==> src/rtl/ram_port_arbiter.sv <==
// Two-requester arbiter for one synchronous RAM port: round-robin with bounded bursts,
// registered RAM command, read-data return by tag. Define ARB_FIXED_PRIO_EN for fixed priority.
module ram_port_arbiter #(
  parameter int unsigned AW        = 8,
  parameter int unsigned DW        = 32,
  parameter int unsigned RD_LAT    = 1,
  parameter int unsigned MAX_BURST = 4
) (
  input  logic          clk,
  input  logic          rst,
  input  logic          req0,
  input  logic          we0,
  input  logic [AW-1:0] addr0,
  input  logic [DW-1:0] wdata0,
  input  logic          req1,
  input  logic          we1,
  input  logic [AW-1:0] addr1,
  input  logic [DW-1:0] wdata1,
  output logic          gnt0,
  output logic          gnt1,
  output logic          rvalid0,
  output logic          rvalid1,
  output logic [DW-1:0] rdata0,
  output logic [DW-1:0] rdata1,
  output logic          ram_en,
  output logic          ram_we,
  output logic [AW-1:0] ram_addr,
  output logic [DW-1:0] ram_din,
  input  logic [DW-1:0] ram_dout,
  output logic [1:0]    owner
);

  localparam int unsigned BW = $clog2(MAX_BURST + 1);

  typedef enum logic [1:0] {StIdle, StOwn0, StOwn1} state_e;

  state_e        state_q, state_d;
  logic [BW-1:0] burst_cnt_q, burst_cnt_d;
  logic          rr_q, rr_d;
  logic [1:0]    owner_d;
  logic          burst_ok;

  logic          acc;
  logic          rd_acc;
  logic          sel_we;
  logic [AW-1:0] sel_addr;
  logic [DW-1:0] sel_wdata;

  logic [RD_LAT:0] pipe_vld_q;
  logic [RD_LAT:0] pipe_id_q;

  assign burst_ok = burst_cnt_q < BW'(MAX_BURST);

  always_comb begin
    gnt0 = 1'b0;
    gnt1 = 1'b0;
`ifdef ARB_FIXED_PRIO_EN
    gnt0 = req0;
    gnt1 = req1 & ~req0;
`else
    case (state_q)
      StIdle: begin
        if (req0 && req1) begin
          gnt0 = ~rr_q;
          gnt1 = rr_q;
        end else begin
          gnt0 = req0;
          gnt1 = req1;
        end
      end
      StOwn0: begin
        if (req0 && (burst_ok || !req1)) gnt0 = 1'b1;
        else if (req1)                   gnt1 = 1'b1;
      end
      StOwn1: begin
        if (req1 && (burst_ok || !req0)) gnt1 = 1'b1;
        else if (req0)                   gnt0 = 1'b1;
      end
      default: ;
    endcase
`endif
  end

  // rr_q = 1 favours req1 when both request from idle; set on a handover to point back
  always_comb begin
    state_d     = StIdle;
    burst_cnt_d = '0;
    rr_d        = rr_q;
    owner_d     = 2'b00;
    if (gnt0) begin
      state_d = StOwn0;
      owner_d = 2'b01;
      if (state_q == StOwn0) begin
        burst_cnt_d = burst_ok ? burst_cnt_q + BW'(1) : burst_cnt_q;
      end else begin
        burst_cnt_d = BW'(1);
      end
      if (state_q == StOwn1) rr_d = 1'b1;
    end else if (gnt1) begin
      state_d = StOwn1;
      owner_d = 2'b10;
      if (state_q == StOwn1) begin
        burst_cnt_d = burst_ok ? burst_cnt_q + BW'(1) : burst_cnt_q;
      end else begin
        burst_cnt_d = BW'(1);
      end
      if (state_q == StOwn0) rr_d = 1'b0;
    end
  end

  assign acc       = gnt0 | gnt1;
  assign sel_we    = gnt1 ? we1 : we0;
  assign sel_addr  = gnt1 ? addr1 : addr0;
  assign sel_wdata = gnt1 ? wdata1 : wdata0;
  assign rd_acc    = acc & ~sel_we;

  always_ff @(posedge clk or posedge rst) begin
    if (rst) begin
      state_q     <= StIdle;
      burst_cnt_q <= '0;
      rr_q        <= 1'b0;
      owner       <= 2'b00;
      ram_en      <= 1'b0;
      ram_we      <= 1'b0;
      ram_addr    <= '0;
      ram_din     <= '0;
    end else begin
      state_q     <= state_d;
      burst_cnt_q <= burst_cnt_d;
      rr_q        <= rr_d;
      owner       <= owner_d;
      ram_en      <= acc;
      ram_we      <= acc & sel_we;
      if (acc) begin
        ram_addr <= sel_addr;
        ram_din  <= sel_wdata;
      end
    end
  end

  // Read tags ride alongside the RAM latency; id 1 marks a requester-1 read
  always_ff @(posedge clk or posedge rst) begin
    if (rst) begin
      pipe_vld_q <= '0;
      pipe_id_q  <= '0;
      rvalid0    <= 1'b0;
      rvalid1    <= 1'b0;
      rdata0     <= '0;
      rdata1     <= '0;
    end else begin
      pipe_vld_q <= {pipe_vld_q[RD_LAT-1:0], rd_acc};
      pipe_id_q  <= {pipe_id_q[RD_LAT-1:0], gnt1};
      rvalid0    <= pipe_vld_q[RD_LAT] & ~pipe_id_q[RD_LAT];
      rvalid1    <= pipe_vld_q[RD_LAT] & pipe_id_q[RD_LAT];
      if (pipe_vld_q[RD_LAT] && !pipe_id_q[RD_LAT]) rdata0 <= ram_dout;
      if (pipe_vld_q[RD_LAT] && pipe_id_q[RD_LAT])  rdata1 <= ram_dout;
    end
  end

endmodule

==> config.mk <==
export PLATFORM = ihp-sg13g2
export DESIGN_NAME = ram_port_arbiter
export DESIGN_NICKNAME = d
export VERILOG_FILES = /design/src/rtl/ram_port_arbiter.sv
export SDC_FILE = /design/constraint.sdc
export NUM_CORES = 1
export LEC_CHECK = 0
export BUFFER_PORTS_ARGS = -buffer_cell sg13g2_buf_4
export CORE_MARGIN = 20
export CORE_UTILIZATION = 40
export CTS_CLUSTER_SIZE = 7
export DETAILED_ROUTE_END_ITERATION = 8
export HOLD_SLACK_MARGIN = 0.1
export PLACE_DENSITY_LB_ADDON = 0.12
export SLEW_MARGIN = 0
export SYNTH_ARGS = -nofsm -noshare
export SYNTH_HDL_FRONTEND = slang
export SYNTH_SLANG_ARGS = --single-unit
==> constraint.sdc <==
create_clock -name clk -period 3 [get_ports clk]
set_clock_uncertainty 0.2 [all_clocks]
set_input_delay 0.3 -clock clk [delete_from_list [all_inputs] [get_ports clk]]
set_output_delay 0.3 -clock clk [all_outputs]
set_load 0.03 [all_outputs]
* Word level (Yosys, flattened, before mapping)
Cells that the tools add are included.
** Storage, ports and cells
- Register bits :: 118
- Input port bits :: 118
- Word-level logic and storage cells :: 64
** Operators by class
- Add/subtract/negate cells :: 1
- Order comparisons :: 1
- Eq/ne operators :: 3
- Multiplexer cells :: 24
- Bitwise operators :: 8
- Reductions and logical operators :: 14
** Operator list (number)
- two-way mux 32 bit :: 1
- two-way mux 3 bit :: 5
- two-way mux 1 bit :: 13
- two-way mux 8 bit :: 1
- one-hot mux 1 bit (3 select lines) :: 2
- logical AND 1 bit :: 5
- AND 1 bit :: 4
- two-way mux 2 bit :: 2
- nonzero test 2 bit :: 2
- adder 3 x 1 -> 3 bit, second input constant :: 1
- zero test 1 bit :: 3
- less-than comparator 3 bit, second input constant :: 1
- NOT 1 bit :: 3
- AND reduction 3 bit :: 1
- == test 2 x 1 -> 1 bit, second input constant :: 1
- == test 2 bit, second input constant :: 1
- zero test 2 bit :: 1
- logical OR 1 bit :: 2
- != test 2 x 1 -> 1 bit, second input constant :: 1
- OR 1 bit :: 1

* Logic depth before layout (Yosys ltp)
Gate-level depths: netlist (run 1).
- Word-level depth :: 8
- Mapped depth :: 8
- Depth with buffers taken out :: 4

* Worst setup path before layout (run 1)
OpenSTA, ideal clock, no wires.
- Path kind :: register -> output
- From :: reg state_q[0]
- To :: out gnt1
- Arrival :: 0.937 ns
- Required time :: 2.500 ns
- Setup slack :: 1.563 ns
- Stages on the path, launching flop included :: 7
- Buffers on the path :: 3
- Cells stage by stage :: dfrbpq_1 > buf_8 > or3_1 > a21oi_2 > buf_8 > buf_8 > nor2_1
** On the way
- Longest elaborated chain between the ends :: 2
- Elaborated cells between the ends (all ways) :: 4
- Those cells by class :: eq/ne: 2; mux: 1; reduce/logical: 1
** RTL lines
- start, declared :: line 37 : state_e state_q, state_d;
- start signal, assigned :: line 119 : state_q <= StIdle;
- start signal, assigned :: line 128 : state_q <= state_d;
- == test 2 bit, or another cell as far along :: line 61 : case (state_q)
- one-hot mux 1 bit (3 select lines) * :: line 61
- end, declared :: line 20 : output logic gnt1,
Mark *: on every way between the ends. The rest lies on a longest branch, timed or not.

* Worst setup path after layout (run 1)
- From :: in req0
- To :: reg ram_din[24]
** On the way
- Longest elaborated chain between the ends :: 6
- Elaborated cells between the ends (all ways) :: 16
- Those cells by class :: mux: 10; bitwise: 1; reduce/logical: 5
** RTL lines
- start, declared :: line 11 : input logic req0,
- zero test 1 bit :: line 76 : if (req1 && (burst_ok || !req0)) gnt1 = 1'b1;
- logical OR 1 bit :: line 76
- logical AND 1 bit :: line 76
- two-way mux 1 bit :: line 76
- one-hot mux 1 bit (3 select lines) :: line 61
- two-way mux 32 bit or OR 1 bit (tied branches) :: line 114, 111
- end signal, assigned :: line 136 : ram_din <= sel_wdata;
- end, declared :: line 28 : output logic [DW-1:0] ram_din,
Parallel ways exist; a longest one is shown, timed or not.
A chain may end at the register's enable or synchronous reset.

==> out/results.txt, run 1 <==
Worst-Skew Late Latency - 0.36 ns
Net Count, Synth - 640
die width - 198 um
Syn Std Cell Area - 10000 sq um
Taps Inserted - 0
Setup violations, final - 0
Post-Synthesis Cells - 522
Synthesis Warnings - 1
Final Hold Viols - 0
post_cts resized - 0
max-fanout violation count - 1
Core Area - 24500 sq um
status - complete, but fails checks
GR Util All Layers - 0.0945
GRT overflow - 0
Metal3 wire length - 12.1 mm
Rel. slew slack - 0.816
clk sinks - 117
Worst Setup End Kind - register
vias in the first global route - 5660
Setup Fix Bufs, Post-CTS - 0
nets - 1060
CTS tree - built
num rows - 41
post-route ant nets - 0
Post-Route WL - 27.8 mm
CTS Hold Buffers Added - 121
Max stage delay on crit path - 0.39 ns
fraction of final layout cells sized beyond drive strength 1 - 0.293
Clk pin slew, worst setup/hold paths - 0.02 ns
vias - 5174
Root Buffer - buf_8
gpl congestion - 0.607
largest net degree at the start of global routing - 17
# H-tree levels - 5
post-DR vias/cell - 5.44
# fillers - 1078
Critical Path RT - 3.04 ns
post-synth cell types - 25
Metal4 WL - 746 um
fin crit period - 2.32 ns
first-pass GRT wire length - 41.6 mm
per-cell routed wire length - 29.3 um
# IOs - 230
CP dominant cell by count - buf_1
Max Buffers Root-to-Sink - 3
CP delay by family, top - buffers and inverters
Max Freq - 0.432 GHz
Peak supply drop - 5.52 mV
FF-to-FF setup slack - 0.93 ns
RSZ-0062 raised after global routing - no
worst hold path class - register to register
Remaining DRCs - 0
dpl cells - 770
Antenna diodes - 0
RR Startpoint - state_q[0]
Critical Path AT - 2.36 ns
hpwl dp - 20.2 mm
Power Density - 408 nW/um^2
violated checks - fanout limit
Worst Max-Slew Pin Slew - 0.461 ns
WL Metal2 - 15.0 mm
1st-pass router iterations - 4
CP startpoint - req0
initial antenna violation count - 0
DRT iter0 DRCs - 223
Post-Layout Cell Count - 951
IO buf count - 229
Initial Util - 0.410
Max FO, Critical Path - 8
Worst Path Buf+Inv - 7
critical path class - input port to register
Die ar. - 39300 sq um
crit path cell chain - dlygate4sd3_1 > buf_4 > nor2_1 > buf_1 > buf_1 > buf_1 > buf_1 > nor3_1 > o21ai_1 > nand3_1 > dlygate4sd3_1
Layout area overhead - 66.3%
synthesis-stage register bit count - 117
register area share after synthesis - 0.572
max cap viols - 0
die height - 198 um
Crit-path slowest cell - dlygate4sd3_1
Num CTS Buffers - 49
setup TNS - 0 ns
post-synthesis average cell area - 19.2 sq um
Leakage - 678 nW
CP Launch Type - input port
hold path startpoint - rdata1[25]
final period utilization - 0.772
final max-slew violation count - 0
## per-stage QoR
stage	area, sq um	total power, W	hold WS (ns)	utilization	setup slack [ns]
floorplan	10000	0.00367	-0.0164	-	0.287
global placement	13100	0.00439	-0.0135	0.537	1.14
detailed placement	13100	0.00440	-0.0158	0.537	1.08
CTS	16700	0.00682	0.121	0.681	0.691
global route	16700	0.00705	0.130	0.681	0.533
finish	16700	0.00681	0.119	0.681	0.683
## placed cells by master (no fill, tap or decap), drive strengths merged, types with 3 or more instances in the layout
cell type / n
nor3: 43
mux2: 64
buf: 346
dfrbpq: 117
a21oi: 7
nand3: 82
nor4: 3
nand2: 44
nor2: 8
inv: 60
o21ai: 41
dlygate4sd3: 121
## registers in the layout, summed over array words and instances, names as in the netlist
signal	flops
burst_cnt_q	3
state_q	1
rvalid0	1
rdata0	32
rr_q	1
rvalid1	1
pipe_vld_q	2
pipe_id_q	2
rdata1	32
ram_en	1
ram_we	1
ram_din	32
ram_addr	8
## routing by layer
metal | vias up | track usage | part of all wire
Metal5 | - | 0 | 0
Metal2 | 2360 | 0.244 | 0.54
Metal1 | 2710 | - | -
Metal4 | 0 | 0.00114 | 0.027
Metal3 | 104 | 0.144 | 0.43
## cell usage after synthesis
library cell | instances | area share
a21o_1 | 2 | 0.0025
a21oi_1 | 6 | 0.0054
a21oi_2 | 1 | 0.0014
a221oi_1 | 1 | 0.0014
a22oi_1 | 2 | 0.0022
and2_1 | 1 | 0.00090
and3_1 | 2 | 0.0025
buf_1 | 3 | 0.0022
buf_2 | 16 | 0.014
buf_4 | 18 | 0.026
buf_8 | 12 | 0.028
dfrbpq_1 | 117 | 0.57
inv_1 | 49 | 0.027
mux2_1 | 64 | 0.12
nand2_1 | 44 | 0.032
nand2b_1 | 2 | 0.0018
nand3_1 | 82 | 0.074
nand3b_1 | 1 | 0.0013
nor2_1 | 8 | 0.0058
nor2b_1 | 2 | 0.0018
nor3_1 | 43 | 0.039
nor4_1 | 3 | 0.0033
o21ai_1 | 41 | 0.037
or3_1 | 1 | 0.0013
xnor2_1 | 1 | 0.0014
## logic make-up (layout without fill, tap and decap cells)
family | Yosys count | in the layout | synth area share
compound gates | 53 | 53 | 0.0501
xor+xnor | 1 | 1 | 0.00145
mux | 64 | 64 | 0.116
simple gates | 189 | 189 | 0.164
flops | 117 | 117 | 0.572
buf+inv | 98 | 527 | 0.0975
## power by group
part           total [W]  switching [W]  internal (W)
combinational    0.00174       0.000840      0.000897
sequential       0.00285       0.000172       0.00268
clock            0.00222       0.000633       0.00159
total            0.00681        0.00165       0.00516
## worst register-to-register path, stage delays in order, from the launching register on
cell and delay (ns):
dfrbpq_1 0.20, buf_1 0.15, and2_1 0.21, buf_1 0.20
buf_1 0.19, buf_1 0.19, nor3_1 0.07, o21ai_1 0.05
nand3_1 0.09, dlygate4sd3_1 0.39
## cell type report
cell class	count	area, sq um	area share
clock buffers	49	1500	0.0902
clock inverters	11	59.9	0.00359
inverters	49	267	0.0160
multi-input cells	307	3320	0.199
flip-flops and latches	117	5730	0.344
repair buffers	418	5790	0.347
## worst paths after layout
path / endpoint / cells past startpoint
worst max-delay path: ram_din[24] / 11
worst min-delay path: rdata1[25] / 1
worst max register to register: ram_din[24] / 9
worst min register to register: rdata1[25] / 1
max in group asynchronous: rdata0[16] / 6
min in group asynchronous: rdata1[2] / 3
(Power assumes the default switching activity.)
==> inputs of run 2 (changes only) <==
--- a/config.mk
+++ b/config.mk
@@ -5,6 +5,7 @@
 export SDC_FILE = /design/constraint.sdc
 export NUM_CORES = 1
 export LEC_CHECK = 0
+export ABC_AREA = 1
 export BUFFER_PORTS_ARGS = -buffer_cell sg13g2_buf_4
 export CORE_MARGIN = 20
 export CORE_UTILIZATION = 40
==> constraint.sdc (replaced) <==
create_clock -name clk -period 2.33 [get_ports clk]
set_clock_uncertainty 0.2 [all_clocks]
set_input_delay 0.233 -clock clk [delete_from_list [all_inputs] [get_ports clk]]
set_output_delay 0.233 -clock clk [all_outputs]
set_load 0.03 [all_outputs]
==> out/results.txt, run 2 <==
Setup violations, final - 0
Final Hold Viols - 0
DRT iter0 DRCs - 222
post-DR vias/cell - 5.11
worst slack, placed - 0.415 ns
Synth area leader - dfrbpq_1
max cap viols - 0
Synthesis Warnings - 1
critical path class - input port to register
violated checks - fanout limit
GR Util All Layers - 0.0933
fraction of final layout cells sized beyond drive strength 1 - 0.285
Num CTS Buffers - 49
# H-tree levels - 5
crit path cell chain - dlygate4sd3_1 > buf_4 > inv_2 > nor2_1 > nor2_1 > nor2_2 > nand2_2 > nand2_2 > buf_1 > buf_1 > buf_1 > nand2_1 > nand2_1 > dlygate4sd3_1 > nand2_2 > nand2_1
initial antenna violation count - 0
status - complete, but fails checks
Hold Path Cell Cnt - 2
Rel. slew slack - 0.833
hpwl dp - 19.7 mm
Root Buffer - buf_8
top routing layer in use - Metal4
Leakage - 603 nW
post-synth top area share - 0.589
worst r2r dst - ram_din[5]
Worst-Skew Late Latency - 0.36 ns
Antenna diodes - 0
max-fanout violation count - 1
Initial Util - 0.414
Metal3 wire length - 11.3 mm
synthesis-stage register bit count - 117
nets - 1172
setup TNS - 0 ns
largest net degree at the start of global routing - 17
Max Freq - 0.463 GHz
Max FO, Critical Path - 8
fin crit period - 2.16 ns
Hold Path Sink - rdata1[12]
gpl congestion - 0.594
Power Density - 663 nW/um^2
most frequent cells in the layout - nand2_1, buf_4, dlygate4sd3_1, dfrbpq_1, buf_1
Core Area - 23500 sq um
vias - 5435
Max Buffers Root-to-Sink - 3
Peak supply drop - 7.75 mV
Worst Max-Slew Pin Slew - 0.419 ns
commonest non-fill, non-tap cell in the layout - nand2_1
register area share after synthesis - 0.589
R2R cell count - 14
Critical Path RT - 2.37 ns
Taps Inserted - 0
FF-to-FF setup slack - 0.25 ns
Die ar. - 38400 sq um
Largest regs - ram_din: 32 flops, rdata0: 32 flops, rdata1: 32 flops
Crit-path slowest cell - dlygate4sd3_1
Synth Flop Type - dfrbpq_1
most frequent cell after synthesis - nand2_1
Post-synth top cells - nand2_1, dfrbpq_1, nor2_1, nand3_1, inv_1
RR Startpoint - burst_cnt_q[2]
CTS tree - built
worst hold path class - register to register
Post-Synthesis Cells - 609
post-synth cell types - 18
Net Count, Synth - 727
Clk pin slew, worst setup/hold paths - 0.02 ns
RSZ-0062 raised after global routing - no
first-pass GRT wire length - 41.4 mm
final period utilization - 0.927
Max stage delay on crit path - 0.38 ns
hold path startpoint - rdata1[12]
die width - 196 um
per-cell routed wire length - 25.1 um
1st-pass router iterations - 4
post-route ant nets - 0
GRT overflow - 0
CP Launch Type - input port
Remaining DRCs - 0
die height - 196 um
IO buf count - 229
Critical Path AT - 2.20 ns
final setup margin - 0.171 ns
Layout area overhead - 72.9%
# fillers - 1021
WL Metal2 - 15.1 mm
CP delay by family, top - buffers and inverters
Metal4 WL - 298 um
vias in the first global route - 5819
Worst Path Buf+Inv - 7
clk sinks - 117
final max-slew violation count - 0
total power - 0.0112 W
Worst Setup End Kind - register
# IOs - 230
post-synthesis average cell area - 16.0 sq um
Synth area leaders - dfrbpq_1, nand2_1, nand3_1, a21oi_1, nor2_1
num rows - 40
Post-Route WL - 26.7 mm
Syn Std Cell Area - 9740 sq um
-- run 2: cell count changes in the layout (fill, tap and decap cells not counted), sizes merged, moves of 3 or more --
cell,change
inv,-7
nor4,-3
a21oi,+30
mux2,-64
nor3,-42
nand3,-42
o21ai,-7
dlygate4sd3,+13
nand2,+201
nor2,+40
-- run 2: worst max-delay path by stage --
stage | start | to | slack (ns) | cells past startpoint
global route | req0 | ram_din[27] | 0.03 | 17
floorplan | rst | burst_cnt_q[0] | 0.66 | 1
detailed placement | req0 | ram_din[21] | 0.42 | 15
global placement | req0 | ram_din[23] | 0.50 | 15
finish | req0 | ram_din[5] | 0.17 | 16
CTS | req0 | ram_din[21] | 0.03 | 17
-- run 2: worst reg2reg max path: stages, from the launching register on --
cell and delay (ns):
dfrbpq_1 0.26, nand2_2 0.07, inv_1 0.04, nor2_1 0.04
nor2_2 0.07, nand2_2 0.12, nand2_2 0.07, buf_1 0.17
buf_1 0.16, buf_1 0.18, nand2_1 0.08, nand2_1 0.04
dlygate4sd3_1 0.38, nand2_2 0.05, nand2_1 0.03
-- run 2: repair_timing --
| item | in CTS | in global routing |
|---|---|---|
| endpoints found under the hold margin | 114 | 0 |
| setup buffers | 0 | 1 |
| endpoints found under the setup margin | 0 | 8 |
| gates resized for setup | 0 | 2 |
| hold buffers | 134 | 0 |
-- run 2: cell families after synthesis --
logic type	after synthesis	synth area share
compound gates	71	0.0661
flops	117	0.589
xor+xnor	2	0.00298
simple gates	338	0.267
buf+inv	81	0.0753
-- run 2: stage by stage --
stage                     std cells   util  hold slack (ns)  area, sq um
after floorplan                 609      -          -0.0164         9740
after global placement          868  0.556          -0.0151        13100
after detailed placement        868  0.556          -0.0135        13100
after CTS                      1062  0.716            0.101        16800
after global routing           1063  0.716            0.111        16800
final                          1063  0.716           0.0945        16800
-- run 2: where the power goes --
part           switching, W  total (W)  internal [W]
Clock              0.000788    0.00283       0.00204
Combinational       0.00212    0.00396       0.00184
Sequential         0.000356    0.00436       0.00401
Total               0.00327     0.0112       0.00789
-- run 2: cell type report --
| cell class | instances | area (sq um) | area share |
|---|---|---|---|
| Inverter | 42 | 243 | 0.0144 |
| Sequential cell | 117 | 5730 | 0.340 |
| Clock buffer | 49 | 1500 | 0.0893 |
| Timing Repair Buffer | 433 | 6030 | 0.358 |
| Multi-Input combinational cell | 411 | 3270 | 0.194 |
| Clock inverter | 11 | 59.9 | 0.00356 |
-- run 2: per-layer routing --
layer / vias up / global-route usage
Metal2: 2462 / 0.245
Metal1: 2904 / -
Metal3: 69 / 0.140
Metal4: 0 / 0.000229
Metal5: - / 0
==> inputs of run 3 (changes only) <==
--- a/config.mk
+++ b/config.mk
@@ -12,7 +12,7 @@
 export CTS_CLUSTER_SIZE = 7
 export DETAILED_ROUTE_END_ITERATION = 8
 export HOLD_SLACK_MARGIN = 0.1
-export PLACE_DENSITY_LB_ADDON = 0.12
+export PLACE_DENSITY = 0.74
 export SLEW_MARGIN = 0
 export SYNTH_ARGS = -nofsm -noshare
 export SYNTH_HDL_FRONTEND = slang
==> out/results.txt, run 3 (same netlist as run 2, synthesis figures left out) <==
max-fanout violation count - 1
Worst-Skew Late Latency - 0.36 ns
gpl congestion - 0.620
Max Buffers Root-to-Sink - 3
sequential cell area - 5730 sq um
setup TNS - 0 ns
# H-tree levels - 5
die height - 196 um
per-cell routed wire length - 26.4 um
crit path cell chain - dlygate4sd3_1 > buf_4 > inv_2 > nor2_1 > nor2_1 > nor2_2 > nand2_2 > buf_2 > buf_2 > buf_2 > nand3_1 > nand2_1 > dlygate4sd3_1 > nand2_2 > nand2_1 > dlygate4sd3_1
CP Launch Type - input port
multi-input logic area - 3270 sq um
nets - 1191
Worst Max-Slew Pin Slew - 0.318 ns
Num CTS Buffers - 49
final period utilization - 0.970
Leakage - 603 nW
max cap viols - 0
commonest non-fill, non-tap cell in the layout - nand2_1
Crit-path slowest cell - dlygate4sd3_1
Max Freq - 0.443 GHz
Die ar. - 38400 sq um
num rows - 40
IO buf count - 229
Hold Path Sink - ram_addr[3]
# fillers - 961
1st-pass router iterations - 4
total power - 0.0114 W
post-route ant nets - 0
Power Density - 666 nW/um^2
Max stage delay on crit path - 0.39 ns
Antenna diodes - 0
Post-Route WL - 28.5 mm
final max-slew violation count - 0
Layout area overhead - 75.9%
vias in the first global route - 5913
R2R cell count - 14
status - complete, but fails checks
Remaining DRCs - 0
Layout Utilization - 0.728
vias - 5592
critical path class - input port to register
post-DR vias/cell - 5.17
violated checks - fanout limit
Setup violations, final - 0
Core Area - 23500 sq um
RSZ-0062 raised after global routing - yes
fraction of final layout cells sized beyond drive strength 1 - 0.287
Setup Fix Bufs, Post-CTS - 0
# IOs - 230
Final Hold Viols - 0
worst r2r dst - ram_din[8]
GRT overflow - 0
Worst Setup End Kind - register
Critical Path RT - 2.37 ns
hpwl dp - 19.8 mm
most frequent cells in the layout - nand2_1, buf_4, dlygate4sd3_1, dfrbpq_1, buf_1
DRT iter0 DRCs - 247
fin crit period - 2.26 ns
worst hold path class - register to register
RR Startpoint - burst_cnt_q[2]
GR Util All Layers - 0.0983
Root Buffer - buf_8
Rel. slew slack - 0.873
die width - 196 um
largest net degree at the start of global routing - 17
Largest regs - ram_din: 32 flops, rdata0: 32 flops, rdata1: 32 flops
Taps Inserted - 0
FF-to-FF setup slack - 0.13 ns
clk sinks - 117
Clk pin slew, worst setup/hold paths - 0.02 ns
initial antenna violation count - 0
hold path startpoint - ram_addr[3]
CTS tree - built
first-pass GRT wire length - 43.2 mm
Hold Path Cell Cnt - 2
Critical Path AT - 2.29 ns
Initial Util - 0.414
Max FO, Critical Path - 7
Peak supply drop - 6.12 mV
run 3: changes by cell type in the layout (fill, tap and decap cells not counted), sizes merged:
cell,delta
buf,+4
dlygate4sd3,+15
run 3: power breakdown:
part / total (W) / internal (W) / switching (W)
combinational: 0.00422 / 0.00202 / 0.00220
sequential: 0.00436 / 0.00401 / 0.000350
clock: 0.00283 / 0.00204 / 0.000787
run 3: critical path, delay by kind of cell:
family / cells / cell delay [ns]
AND/OR/NAND/NOR: 8 / 0.44
buffers and inverters: 8 / 1.62
run 3: final cells by class:
cell class,count,share of cell area
Clock buffer,49,0.0878
Clock inverter,11,0.00350
Inverter,42,0.0142
Multi-Input combinational cell,411,0.191
Sequential cell,117,0.335
Timing Repair Buffer,452,0.369
run 3: metrics by stage:
| stage | worst slack (ns) | area, sq um | hold slack, ns | instances |
|---|---|---|---|---|
| final | 0.0709 | 17100 | 0.0953 | 1082 |
| after global routing | -0.00118 | 17100 | 0.113 | 1082 |
| after CTS | 0.0343 | 17100 | 0.100 | 1082 |
| after detailed placement | 0.508 | 13100 | -0.0158 | 873 |
| after global placement | 0.632 | 13100 | -0.0121 | 873 |
| after floorplan | 0.663 | 9740 | -0.0164 | 609 |
run 3: how the worst max path moves through the flow:
stage	end	slack, ns	cells after the start	startpoint
after floorplan	burst_cnt_q[0]	0.66	1	rst
after global placement	ram_din[28]	0.63	14	req0
after detailed placement	ram_din[19]	0.51	14	req0
after CTS	ram_din[5]	0.03	16	req0
after global routing	ram_din[8]	-0.001	16	req0
final	ram_din[8]	0.07	16	req0
run 3: per-layer routing:
metal | up-vias | track usage | routed length (um)
Metal1 | 2946 | - | -
Metal5 | - | 0 | 4
Metal2 | 2528 | 0.235 | 14600
Metal4 | 4 | 0.00333 | 662
Metal3 | 114 | 0.163 | 13300
run 3: what timing repair did:
action | 4_1_cts | 5_1_grt
resized for setup | 0 | 7
endpoints found under the hold margin | 117 | 0
setup endpoints to repair | 0 | 9
hold buffers | 149 | 0
